===== src/rtl/product_accumulator.sv =====
// ---------------------------------------------------------------------------
// product_accumulator
//
// Downstream stage of the 32x32 signed shift multiplier. Accepts one 64-bit
// signed product per valid/ready handshake and sums N_TERMS of them into a
// saturating 64-bit signed accumulator. The completed sum is presented on a
// valid/ready output handshake. Once that handshake completes, the block
// rearms for the next group.
//
// Ports:
//   clk           clock, rising edge
//   rst_n         asynchronous active-low reset
//   prod_i        signed product term
//   prod_valid_i  prod_i holds a term to accept
//   prod_ready_o  block can accept a term this cycle (registered, state-only)
//   clr_i         synchronous abort of the current group, highest priority
//   acc_out_o     registered signed accumulated result
//   acc_valid_o   acc_out_o holds a completed group (registered, state-only)
//   acc_ready_i   consumer takes acc_out_o this cycle
//   ovf_o         sticky saturation flag for the current/held group
//   term_cnt_o    terms accepted in the current group
// ---------------------------------------------------------------------------
module product_accumulator #(
  parameter int unsigned N_TERMS = 8,
  parameter int unsigned CNT_W   = 16
) (
  input  logic             clk,
  input  logic             rst_n,
  input  logic [63:0]      prod_i,
  input  logic             prod_valid_i,
  output logic             prod_ready_o,
  input  logic             clr_i,
  output logic [63:0]      acc_out_o,
  output logic             acc_valid_o,
  input  logic             acc_ready_i,
  output logic             ovf_o,
  output logic [CNT_W-1:0] term_cnt_o
);

  // Elaboration-time parameter sanity checks.
  if (N_TERMS < 1 || N_TERMS > 65535) begin : g_bad_n_terms
    $error("product_accumulator: N_TERMS out of range 1..65535");
  end
  if ((N_TERMS >> CNT_W) != 0) begin : g_bad_cnt_w
    $error("product_accumulator: CNT_W too narrow to hold N_TERMS");
  end

  localparam logic [CNT_W-1:0] LastCnt = CNT_W'(N_TERMS - 1);
  localparam logic [63:0]      SatMax  = 64'h7FFF_FFFF_FFFF_FFFF;
  localparam logic [63:0]      SatMin  = 64'h8000_0000_0000_0000;

  typedef enum logic [0:0] {StAccum, StHold} state_e;

  state_e            state_q, state_d;
  logic [63:0]       acc_q, acc_d;
  logic              ovf_q, ovf_d;
  logic [CNT_W-1:0]  cnt_q, cnt_d;
  logic              prod_ready_q, prod_ready_d;
  logic              acc_valid_q, acc_valid_d;

  logic              accept;
  logic              drain;
  logic              last_term;
  logic [63:0]       sum_raw;
  logic              pos_ovf;
  logic              neg_ovf;
  logic [63:0]       sum_sat;

  // Handshake qualifiers. The ready/valid flops are only ever set in
  // StAccum/StHold respectively, so they also encode the state.
  always_comb begin
    accept    = prod_ready_q & prod_valid_i;
    drain     = acc_valid_q & acc_ready_i;
    last_term = (cnt_q == LastCnt);
  end

  // Saturating signed add: overflow only when both operands share a sign
  // and the wrapped result has the opposite sign.
  always_comb begin
    sum_raw = acc_q + prod_i;
    pos_ovf = ~acc_q[63] & ~prod_i[63] &  sum_raw[63];
    neg_ovf =  acc_q[63] &  prod_i[63] & ~sum_raw[63];
    if (pos_ovf) begin
      sum_sat = SatMax;
    end else if (neg_ovf) begin
      sum_sat = SatMin;
    end else begin
      sum_sat = sum_raw;
    end
  end

  // State and datapath registers.
  always_ff @(posedge clk or negedge rst_n) begin
    if (!rst_n) begin
      state_q      <= StAccum;
      acc_q        <= '0;
      ovf_q        <= 1'b0;
      cnt_q        <= '0;
      prod_ready_q <= 1'b0;
      acc_valid_q  <= 1'b0;
    end else begin
      state_q      <= state_d;
      acc_q        <= acc_d;
      ovf_q        <= ovf_d;
      cnt_q        <= cnt_d;
      prod_ready_q <= prod_ready_d;
      acc_valid_q  <= acc_valid_d;
    end
  end

  // Next-state logic. clr_i overrides any simultaneous accept or drain.
  always_comb begin
    state_d = state_q;
    if (clr_i) begin
      state_d = StAccum;
    end else begin
      unique case (state_q)
        StAccum: if (accept && last_term) state_d = StHold;
        StHold:  if (drain)               state_d = StAccum;
        default:                          state_d = StAccum;
      endcase
    end
  end

  // Datapath next values.
  always_comb begin
    acc_d = acc_q;
    ovf_d = ovf_q;
    cnt_d = cnt_q;
    if (clr_i) begin
      acc_d = '0;
      ovf_d = 1'b0;
      cnt_d = '0;
    end else if (accept) begin
      acc_d = sum_sat;
      ovf_d = ovf_q | pos_ovf | neg_ovf;
      cnt_d = cnt_q + CNT_W'(1);
    end else if (drain) begin
      acc_d = '0;
      ovf_d = 1'b0;
      cnt_d = '0;
    end
  end

  // Output logic. Handshake flags are registered copies of the next state so
  // neither depends combinationally on the partner's valid/ready; ready stays
  // low until the first clock after reset release.
  always_comb begin
    prod_ready_d = (state_d == StAccum);
    acc_valid_d  = (state_d == StHold);
    prod_ready_o = prod_ready_q;
    acc_valid_o  = acc_valid_q;
    acc_out_o    = acc_q;
    ovf_o        = ovf_q;
    term_cnt_o   = cnt_q;
  end

endmodule


===== config.mk =====
export PLATFORM = ihp-sg13g2
export DESIGN_NAME = product_accumulator
export DESIGN_NICKNAME = d
export VERILOG_FILES = /design/src/rtl/product_accumulator.sv
export SDC_FILE = /design/constraint.sdc
export NUM_CORES = 1
export LEC_CHECK = 0
export BUFFER_PORTS_ARGS = -buffer_cell sg13g2_buf_2
export CAP_MARGIN = 20
export CORE_MARGIN = 20
export CORE_UTILIZATION = 43
export DETAILED_ROUTE_END_ITERATION = 16
export SETUP_SLACK_MARGIN = 0.05
export SLEW_MARGIN = 10
export SYNTH_ARGS = -nofsm -noshare
export SYNTH_HDL_FRONTEND = slang
export SYNTH_SLANG_ARGS = --single-unit

===== constraint.sdc =====
create_clock -name clk -period 4.75 [get_ports clk]
set_input_delay 0.7125 -clock clk [delete_from_list [all_inputs] [get_ports clk]]
set_output_delay 0.7125 -clock clk [all_outputs]
set_load 0.03 [all_outputs]

======== Word-level counts from Yosys, hierarchy flattened ========
Cells that the tools add are included.
operators by class
  $add $sub $neg .......................... 2
  eq/ne operators ......................... 1
  mux-type cells .......................... 15
  bitwise gates (word level) .............. 13
  reductions and logical operators ........ 2
operators by type and width
  kind                                             count
  two-way mux 64 bit                               5
  adder 64 bit                                     1
  two-way mux 16 bit                               3
  adder 16 x 1 -> 16 bit (second input constant)   1
  == test 16 x 3 -> 1 bit (second input constant)  1
  AND 1 bit                                        6
  two-way mux 1 bit                                6
  inverter 1 bit                                   5
  nonzero test 3 bit                               1
  bitwise OR 1 bit                                 2
  case mux 1 bit (2 select lines)                  1
  logical AND 1 bit                                1
storage, ports and cells
  bits in registers ....................... 83
  input port bits ......................... 69
  output and inout port bits .............. 83
  logic and storage cells ................. 38

======== Longest topological paths before layout ========
Gate-level depths: netlist of run 1.
  depth after elaboration ................. 7
  depth in mapped cells ................... 17
  depth with buffers taken out ............ 13

======== Least setup slack after synthesis of run 1 ========
Ideal clock, no wire load.
  path type ............................... in2reg
  start ................................... input prod_i[29]
  end ..................................... register acc_q[50], in the netlist acc_out_o[50]
  setup time .............................. 0.122 ns
  data arrival time ....................... 2.590 ns
  data required time ...................... 4.628 ns
  slack ................................... 2.039 ns
  cell stages on the path ................. 15
  buffers on the path ..................... 2
  cell sequence ........................... buf_4 -> xnor2_1 -> or4_2 -> nor2_1 -> a221oi_1 -> buf_2 -> a21oi_1 -> a221oi_1 -> nand2_2 -> a221oi_1 -> nor2_2 -> a221oi_1 -> mux2_2 -> or4_1 -> nand4_1
on the way
  cells in the longest elaborated chain, start to end .. 7
  elaborated cells on any way between the ends .. 8
  classes of those cells .................. 1 x add/sub; 4 x mux; 3 x bitwise
ends and longest elaborated chain
  what                    line  source
  from (decl)             29    input logic [63:0] prod_i,
  adder 64 bit (*)        80    sum_raw = acc_q + prod_i;
  inverter 1 bit          82    neg_ovf = acc_q[63] & prod_i[63] & ~sum_raw[63];
  AND 1 bit               82
  two-way mux 64 bit      85    end else if (neg_ovf) begin
  two-way mux 64 bit (*)  83    if (pos_ovf) begin
  two-way mux 64 bit (*)  134   end else if (accept) begin
  two-way mux 64 bit (*)  130   if (clr_i) begin
  to (signal assigned)    96    acc_q <= '0;
  to (signal assigned)    103   acc_q <= acc_d;
  to (decl)               55    logic [63:0] acc_q, acc_d;
Every way passes the cells marked *; elsewhere a longest branch is shown, timed or not.
A chain may end at the register's enable or synchronous reset.

======== Worst setup path in the final report of run 1 ========
  start ................................... input prod_i[10]
  end ..................................... register acc_q[1], in the netlist acc_out_o[1]
The elaborated chain is that of the path after synthesis.

==> results of run 1 <==
-- kinds of logic after synthesis --
logic type | count (synthesis)
buffers and inverters | 161
muxes | 5
DFF | 83
xor gates and xnor gates | 125
AOI/OAI and AO/OA | 354
and+or+nand+nor | 457
-- power groups by stage --
stage / clock network (mW) / registers, mW / logic, mW
6_report: 0.754 / 1.28 / 1.25
4_1_cts: 0.761 / 1.28 / 1.25
3_5_place_dp: 0 / 1.29 / 1.24
3_3_place_gp: 0 / 1.28 / 1.23
5_1_grt: 0.786 / 1.30 / 1.38
2_1_floorplan: 0 / 1.32 / 0.912
-- area by class of cell --
cell class | count | share of cell area (%)
clock buffers | 17 | 4.55
clock inverters | 13 | 0.429
inverters | 47 | 1.55
multi-input cells | 941 | 57.3
flip-flops and latches | 83 | 24.7
repair buffers | 223 | 11.5
-- metal layers --
layer | routed length [um] | track usage (%) | share of wire, %
Metal3 | 16600 | 15.2 | 46
Metal4 | 946 | 0.103 | 2.6
Metal2 | 18500 | 22.3 | 51
Metal5 | 0 | 0 | 0
-- placed cells by master, fill, tap and decap left out, types with 9 or more instances in the layout --
master / Yosys / routed
a22oi_1: 12 / 12
nand2_1: 140 / 140
nand2b_1: 20 / 20
inv_1: 47 / 60
nand3_1: 36 / 36
and3_1: 19 / 19
a21oi_1: 112 / 112
nand4_1: 15 / 15
and2_1: 39 / 39
xnor2_1: 58 / 58
xor2_1: 67 / 67
dfrbpq_1: 83 / 83
buf_2: 15 / 151
buf_1: 73 / 72
a21o_1: 35 / 35
a221oi_1: 30 / 30
or3_1: 10 / 10
nor2b_1: 9 / 9
buf_16: 1 / 16
nor3_1: 29 / 29
o21ai_1: 163 / 163
nor2_1: 87 / 87
or2_1: 21 / 21
-- registers in the layout, indices dropped and copies added (netlist names) --
| signal | cells |
|---|---|
| prod_ready_o | 1 |
| ovf_o | 1 |
| acc_out_o | 64 |
| term_cnt_o | 16 |
| acc_valid_o | 1 |
-- worst paths after layout --
check	start	cells past startpoint	to
max	prod_i[10]	16	acc_out_o[1]
min	acc_out_o[43]	2	acc_out_o[43]
max reg2reg	acc_out_o[10]	15	acc_out_o[1]
min reg2reg	acc_out_o[43]	2	acc_out_o[43]
max in group asynchronous	rst_n	5	acc_out_o[60]
min in group asynchronous	rst_n	1	term_cnt_o[12]
-- tightest hold or removal path, delay by kind of cell (launching register included) --
kind / cells / cell delay (ns)
flops: 1 / 0.17
compound gates: 1 / 0.05
simple gates: 1 / 0.04
==> qor.yml, run 1 <==
outcome:
  status: "complete, but fails checks"
  violations: "fanout limit"
power:
  p_comb_share_pct: 38.0
  finalPower_mw: 3.28
  p_int_mw: 2.14
  p_leak_nw: 1160
  p_seq_share_pct: 39.0
  swShare_pct: 34.8
  switchingPower_mw: 1.14
  vdd_drop_max_mv: 5.54
  power_density_nw_per_um2: 199
  p_clk_share_pct: 23.0
timing:
  fin_skew_ns: 0.00491
  setup_viol: 0
  rsz0062_at_grt: "false"
  setup_ws_ns: 1.66
  fin_setup_tns_ns: 0
  worst_pin_slew_ns: 0.509
  timing.final.crit_share_pct: 65.0
  slew-limit-headroom_pct: 79.7
  slew_viol_final: 0
  drv_fanout: 1
  timing.fmax_mhz: 324
  timing.hold.ws_ns: 0.292
  finalHoldViolCount: 0
  min_period_ns: 3.09
final_layout:
  area.sequential_um2: 4070
  final_nets: 1382
  fillers: 2089
  syn2layout_area_growth_pct: 10.0
  drive_above_1_share_pct: 14.1
  post-route-cell-area_um2: 16500
  multi_input_comb_area_um2: 9440
  utilization_pct: 48.8
  fin_cells: 1324
  antenna_cells: 0
synthesis:
  synth_ff_type: "dfrbpq_1"
  synth_comb_area_leader: "simple AND/OR/NAND/NOR gates"
  synth_cells: 1185
  synthesis.nets: 1254
  synth_compound_area_share_pct: 23.6
  ys_ff_latch: 83
  synth_cell_types: 39
  ys_seq_area_share_pct: 27.2
  synth_xor_area_share_pct: 12.1
  synth_area_leaders: "dfrbpq_1, o21ai_1, nand2_1"
  muxShareOfSynthArea_pct: 0.618
  synth_top_area_share_pct: 27.2
  synth_commonest_cells: "o21ai_1, nand2_1, a21oi_1, nor2_1, dfrbpq_1"
  yosysMostFrequentCell: "o21ai_1"
  ys_warn_count: 1
  avgSynthCellArea_um2: 12.6
  yosysTopAreaCell: "dfrbpq_1"
  yosys.area_share.simple_pct: 26.7
  synth_area_um2: 15000
global_route:
  grt_max_degree: 17
  antenna_found_initial: 0
  grt_pass1_wl_um: 55700
  grt_pass1_vias: 8452
  grtUsageTotal_pct: 9.23
  overflow: 0
floorplanning:
  core_area_um2: 33800
  start_util_pct: 44.3
  die_width_um: 227
  die_h_um: 227
  std_cell_rows: 48
  tap_cells: 0
  pin_count: 152
  dieArea_um2: 51400
placed_design:
  dp_hpwl_um: 29200
  dp_slack_ns: 1.35
  gp_congestion: 0.536
  placed_area_um2: 15700
  dpl.cell_count: 1294
  port_buffers: 151
clock_tree:
  cts_buffer_depth: 2
  cts_tree: "done"
  cts_hold_buf: 0
  cts.clk_slew.worst_paths_ns: 0.03
  cts_setup_buffers: 0
  cts_made_buffers: 17
  clk_latency_ns: 0.30
  cts-resized-gates: 0
  cts.sinks: 83
  root_buffer: "buf_8"
  h-tree-depth: 4
critical_path:
  slowest_stage: "nor3_1"
  cp_cell_sequence: "buf_2 -> xor2_1 -> nand3_1 -> or3_1 -> nor4_2 -> or2_2 -> a22oi_1 -> a21oi_2 -> o21ai_1 -> and3_1 -> nor3_1 -> buf_1 -> buf_1 -> buf_1 -> a21oi_1 -> o21ai_1"
  path_buf_inv: 4
  worstPathArrival_ns: 3.26
  path_class: "input port to register"
  r2r_slack_ns: 1.85
  crit_path_start_kind: "input port"
  cp_max_fo: 8
  cp-end-kind: "register"
  path_delay_family: "simple AND/OR/NAND/NOR gates"
  crit_path_frequent_cell: "buf_1"
  cpPeakStageDelay_ns: 0.29
  cp.required_ns: 4.92
flow_run:
  drv_cap: 0
route:
  drt_iter0_markers: 330
  viasPerCell: 6.38
  drc_errors: 0
  vias: 8446
  ant_nets: 0
  firstDrtPassIters: 4
  drt-total-wl_um: 36100
  wire_per_inst_um: 27.2
worst_hold_path:
  hold_class: "register to register"
Power figures use the tool's default switching activity.
==> run 2: changes to the inputs <==
- PLACE_DENSITY: not set -> 0.65
- clock period: 4.75 -> 2.8 ns (I/O delays scaled with it)
==> run 2 against run 1 <==
The run still ends with fanout limit unresolved. Combinational power up 72%. Sequential power up 70%. Via count down 0.20%. Count of clock-buffer cells in the layout unchanged. Routed wire length down 0.72%. Sequential share of layout area down 0.38 points. Largest power group unchanged. Highest routed layer is now Metal5.
==> qor.yml, run 2 (synthesis results as in run 1) <==
route:
  vias: 8429
  wire_per_inst_um: 26.4
  drt-total-wl_um: 35800
  firstDrtPassIters: 4
  drt_iter0_markers: 385
  drc_errors: 0
  ant_nets: 0
  viasPerCell: 6.23
power:
  vdd_drop_max_mv: 32.2
  swShare_pct: 34.6
  p_leak_nw: 1130
  p_int_mw: 3.67
  p_clk_share_pct: 22.8
  p_seq_share_pct: 38.9
  p_comb_share_pct: 38.3
  switchingPower_mw: 1.94
  power_density_nw_per_um2: 335
clock_tree:
  cts_made_buffers: 17
  root_buffer: "buf_8"
  h-tree-depth: 4
  clk_latency_ns: 0.30
  cts_tree: "done"
  cts.clk_slew.worst_paths_ns: 0.03
  cts_hold_buf: 0
  cts_buffer_depth: 2
  cts.sinks: 83
global_route:
  grt_pass1_wl_um: 55900
  grt_util_metal2_pct: 22.2
  grt_util_metal3_pct: 15.3
  grt_pass1_vias: 8456
  grt_busiest_layer: "Metal2"
  overflow: 0
  grtUsageTotal_pct: 9.24
  antenna_found_initial: 0
  grt_max_degree: 17
  grt_use_metal4_pct: 0.146
timing:
  fin_skew_ns: 0.00622
  setup_ws_ns: 0.309
  timing.fmax_mhz: 401
  rsz0062_at_grt: "false"
  min_period_ns: 2.49
  slew_viol_final: 0
  drv_fanout: 1
  timing.hold.ws_ns: 0.271
  fin_setup_tns_ns: 0
  finalHoldViolCount: 0
  timing.final.crit_share_pct: 89.0
  slew-limit-headroom_pct: 86.7
  setup_viol: 0
  worst_pin_slew_ns: 0.333
critical_path:
  worstPathArrival_ns: 2.66
  r2r_slack_ns: 0.31
  crit_path_start_kind: "register"
  cp_max_fo: 8
  rr_endpoint: "acc_out_o[9]"
  cp_cell_sequence: "xnor2_1 -> or4_2 -> nor3_2 -> and3_1 -> and3_1 -> a22oi_1 -> a21oi_2 -> o21ai_1 -> nand3_1 -> a21oi_2 -> nor4_2 -> buf_1 -> buf_8 -> buf_2 -> a21oi_1 -> o21ai_1"
  slowest_stage: "or4_2"
  r2r_cells: 16
  cpPeakStageDelay_ns: 0.29
  path_class: "register to register"
  r2r_start: "acc_out_o[27]"
  cp.required_ns: 2.97
  cp-end-kind: "register"
floorplanning:
  core_area_um2: 33800
  std_cell_rows: 48
  dieArea_um2: 51400
  tap_cells: 0
  die_width_um: 227
  die_h_um: 227
  pin_count: 152
  start_util_pct: 44.3
placed_design:
  dp_slack_ns: -0.0412
  gp_congestion: 0.536
  port_buffers: 151
  dp_hpwl_um: 29200
final_layout:
  largest_register_ffs: 64
  final_nets: 1412
  drive_above_1_share_pct: 15.4
  antenna_cells: 0
  fillers: 2115
  final_cell_mix: "buf_2, o21ai_1, nand2_1"
  final_common_cell: "buf_2"
  syn2layout_area_growth_pct: 11.9
worst_hold_path:
  min-delay-start: "clr_i"
  hold_depth: 2
  hold_class: "input port to register"
  whs_endpoint: "acc_valid_o"
flow_run:
  drv_cap: 0
outcome:
  status: "complete, but fails checks"
  violations: "fanout limit"
==> run 2: worst max path at each step <==
| stage | slack, ns | cells after the start | endpoint | start |
|---|---|---|---|---|
| 2_1_floorplan | 0.38 | 15 | acc_out_o[50] | prod_i[29] |
| 3_3_place_gp | 0.07 | 16 | ovf_o | prod_i[27] |
| 3_5_place_dp | -0.04 | 16 | acc_out_o[13] | prod_i[27] |
| 4_1_cts | 0.20 | 15 | acc_out_o[30] | acc_out_o[27] |
| 5_1_grt | 0.06 | 16 | acc_out_o[4] | acc_out_o[6] |
| 6_report | 0.31 | 16 | acc_out_o[9] | acc_out_o[27] |
==> run 2: layout make-up <==
type	instances	area, um2	share of cell area, %
repair buffers	253	2160	12.9
clock buffers	17	749	4.47
clock inverters	13	70.8	0.422
inverters	47	256	1.53
multi-input cells	941	9440	56.4
flip-flops and latches	83	4070	24.3
==> run 2: critical path, delay by kind of cell (launching register included) <==
family,cells,cell delay (ns)
AOI/OAI and AO/OA,6,0.63
xor gates and xnor gates,1,0.14
buffers and inverters,3,0.37
DFF,1,0.22
and+or+nand+nor,6,1.01
==> run 2: timing repair <==
item,CTS,global route
gates resized for setup,0,5
endpoints found under the setup margin,0,31
setup buffers,0,3
==> run 2: per-stage QoR <==
stage	utilization, %	instance area, um2	power (mW)	instances
global route	49.6	16800	5.94	1354
floorplan	-	15000	3.79	1185
global placement	47.1	15900	4.29	1321
CTS	49.5	16700	5.62	1351
detailed placement	47.1	15900	4.32	1321
finish	49.6	16800	5.61	1354
==> run 2: power by group through the flow <==
stage               Clock (mW)  Sequential, mW  Combinational (mW)
finish                    1.28            2.18                2.15
global route              1.35            2.22                2.38
CTS                       1.29            2.18                2.14
detailed placement           0            2.19                2.13
global placement             0            2.18                2.11
floorplan                    0            2.25                1.55
==> run 2: metal layers <==
layer	vias to the layer above	wire length [um]
Metal1	4434	-
Metal2	3853	18400
Metal3	140	16600
Metal4	2	763
Metal5	-	64
==> run 3: changes to the inputs <==
- BUFFER_PORTS_ARGS: -buffer_cell sg13g2_buf_2 -> not set
- CORE_UTILIZATION: 43 -> 54
- DONT_BUFFER_PORTS: not set -> 1
- PLACE_DENSITY: 0.65 -> 0.7
- clock period: 2.8 -> 2.4 ns (I/O delays scaled with it)
==> run 3 against run 2 <==
Clock power up 17%. The run still ends with fanout limit unresolved. Sequential cell count unchanged. Combinational power up 33%. Critical endpoint is now acc_out_o[23]. Cell area up 3.4%. Register-to-register slack worse by 0.28 ns.
==> qor.yml, run 3 (synthesis results as in run 1) <==
outcome:
  status: "complete, but fails checks"
  violations: "fanout limit"
route:
  ant_nets: 0
  drt-total-wl_um: 36900
  wire_per_inst_um: 27.2
  vias: 8698
  viasPerCell: 6.40
  drt_iter0_markers: 570
  firstDrtPassIters: 5
  drc_errors: 0
final_layout:
  antenna_cells: 0
  largest_register_ffs: 64
  post-route-cell-area_um2: 17300
  syn2layout_area_growth_pct: 15.6
  drive_above_1_share_pct: 11.6
  final_nets: 1417
  final_cell_mix: "buf_1, o21ai_1, nand2_1"
  fin_cells: 1359
  final_common_cell: "buf_1"
floorplanning:
  die_width_um: 207
  start_util_pct: 55.5
  dieArea_um2: 42700
  std_cell_rows: 43
  pin_count: 152
  core_area_um2: 27000
  tap_cells: 0
  die_h_um: 207
critical_path:
  cp.depth: 16
  cp.required_ns: 2.58
  setup.worst_path.start: "acc_out_o[12]"
  path_delay_family: "simple AND/OR/NAND/NOR gates"
  slowest_stage: "nor4_2"
  cp_cell_sequence: "xor2_1 -> nand3_1 -> or3_1 -> nor4_2 -> or2_2 -> a22oi_1 -> a21oi_2 -> o21ai_1 -> nand3_1 -> a21oi_2 -> nor4_2 -> buf_2 -> buf_1 -> buf_1 -> a21oi_2 -> o21ai_1"
  path_buf_inv: 3
  r2r_cells: 16
  cp_max_fo: 5
  worstPathArrival_ns: 2.55
  crit_path_frequent_cell: "a21oi_2"
  path_class: "register to register"
  r2r_slack_ns: 0.03
  rr_endpoint: "acc_out_o[23]"
  r2r_start: "acc_out_o[12]"
  cpPeakStageDelay_ns: 0.23
  cp-end-kind: "register"
  crit_path_start_kind: "register"
clock_tree:
  cts.clk_slew.worst_paths_ns: 0.03
  cts_made_buffers: 17
  cts_buffer_depth: 2
  h-tree-depth: 4
  cts.sinks: 83
  cts_tree: "done"
  root_buffer: "buf_8"
  clk_latency_ns: 0.31
timing:
  rsz0062_at_grt: "true"
  finalHoldViolCount: 0
  drv_fanout: 1
  timing.hold.ws_ns: 0.117
  fin_skew_ns: 0.0218
  min_period_ns: 2.37
  timing.final.crit_share_pct: 98.7
  slew_viol_final: 0
  worst_pin_slew_ns: 0.343
  timing.fmax_mhz: 422
  setup_viol: 0
  slew-limit-headroom_pct: 86.3
placed_design:
  placed_area_um2: 15100
  dpl.cell_count: 1244
  gp_congestion: 0.538
  port_buffers: 0
  dp_hpwl_um: 27800
global_route:
  grt_pass1_vias: 7930
  grtUsageTotal_pct: 10.8
  grt_pass1_wl_um: 53300
  overflow: 0
  antenna_found_initial: 0
  grt_max_degree: 84
power:
  p_leak_nw: 704
  power_density_nw_per_um2: 397
  vdd_drop_max_mv: 7.71
worst_hold_path:
  min-delay-start: "clr_i"
  hold_depth: 1
  hold_class: "input port to register"
  whs_endpoint: "acc_valid_o"
flow_run:
  drv_cap: 0
-- run 3: changes by cell type in the layout (fill, tap and decap cells not counted), moves of 5 or more --
cell and change:
nor2_1 -5, dfrbpq_1 -12, buf_16 +6, a21oi_1 -43, nor2_2 +5, buf_8 +14
dfrbpq_2 +12, buf_2 -142, buf_1 +126, a21oi_2 +43
-- run 3: worst max-delay path by stage --
| stage | endpoint | slack (ns) |
|---|---|---|
| 2_1_floorplan | acc_out_o[50] | 0.05 |
| 3_3_place_gp | acc_out_o[62] | -0.12 |
| 3_5_place_dp | acc_out_o[62] | -0.17 |
| 4_1_cts | acc_out_o[62] | 0.04 |
| 5_1_grt | acc_out_o[62] | -0.18 |
| 6_report | acc_out_o[23] | 0.03 |
-- run 3: layout make-up --
| type | count | area (um2) |
|---|---|---|
| Fill cell | 1469 | 9680 |
| Inverter | 47 | 256 |
| Multi-Input combinational cell | 941 | 9740 |
| Sequential cell | 83 | 4090 |
| Timing Repair Buffer | 258 | 2410 |
| Clock inverter | 13 | 70.8 |
| Clock buffer | 17 | 749 |
-- run 3: power by group --
part | total, mW | internal, mW | switching [mW]
Clock | 1.50 | 1.02 | 0.483
Sequential | 2.53 | 2.26 | 0.272
Combinational | 2.85 | 1.23 | 1.62
Total | 6.87 | 4.50 | 2.37
-- run 3: routing by layer --
layer	vias up	part of all wire (%)	wire [um]	GRT usage (%)
Metal5	-	0.068	25	0
Metal1	4446	-	-	-
Metal2	3965	51	18700	26.2
Metal4	2	5.0	1860	0.0631
Metal3	285	44	16400	17.8
-- run 3: through the flow --
step                      setup TNS [ns]  setup slack, ns  power (mW)  util [%]
after floorplan                        0           0.0534        4.42         -
after global placement            -0.148           -0.123        4.87      56.0
after detailed placement           -5.89           -0.173        4.91      56.0
after CTS                              0           0.0406        6.45      59.4
after global routing               -5.03           -0.179        7.25      64.1
final                                  0           0.0301        6.87      64.1
-- run 3: timing repair --
| item | CTS | global route |
|---|---|---|
| resized for setup | 5 | 113 |
| hold buffers | 0 | 0 |
| endpoints found under the setup margin | 54 | 64 |
| pin swaps | 13 | 63 |
| setup buffers | 11 | 77 |
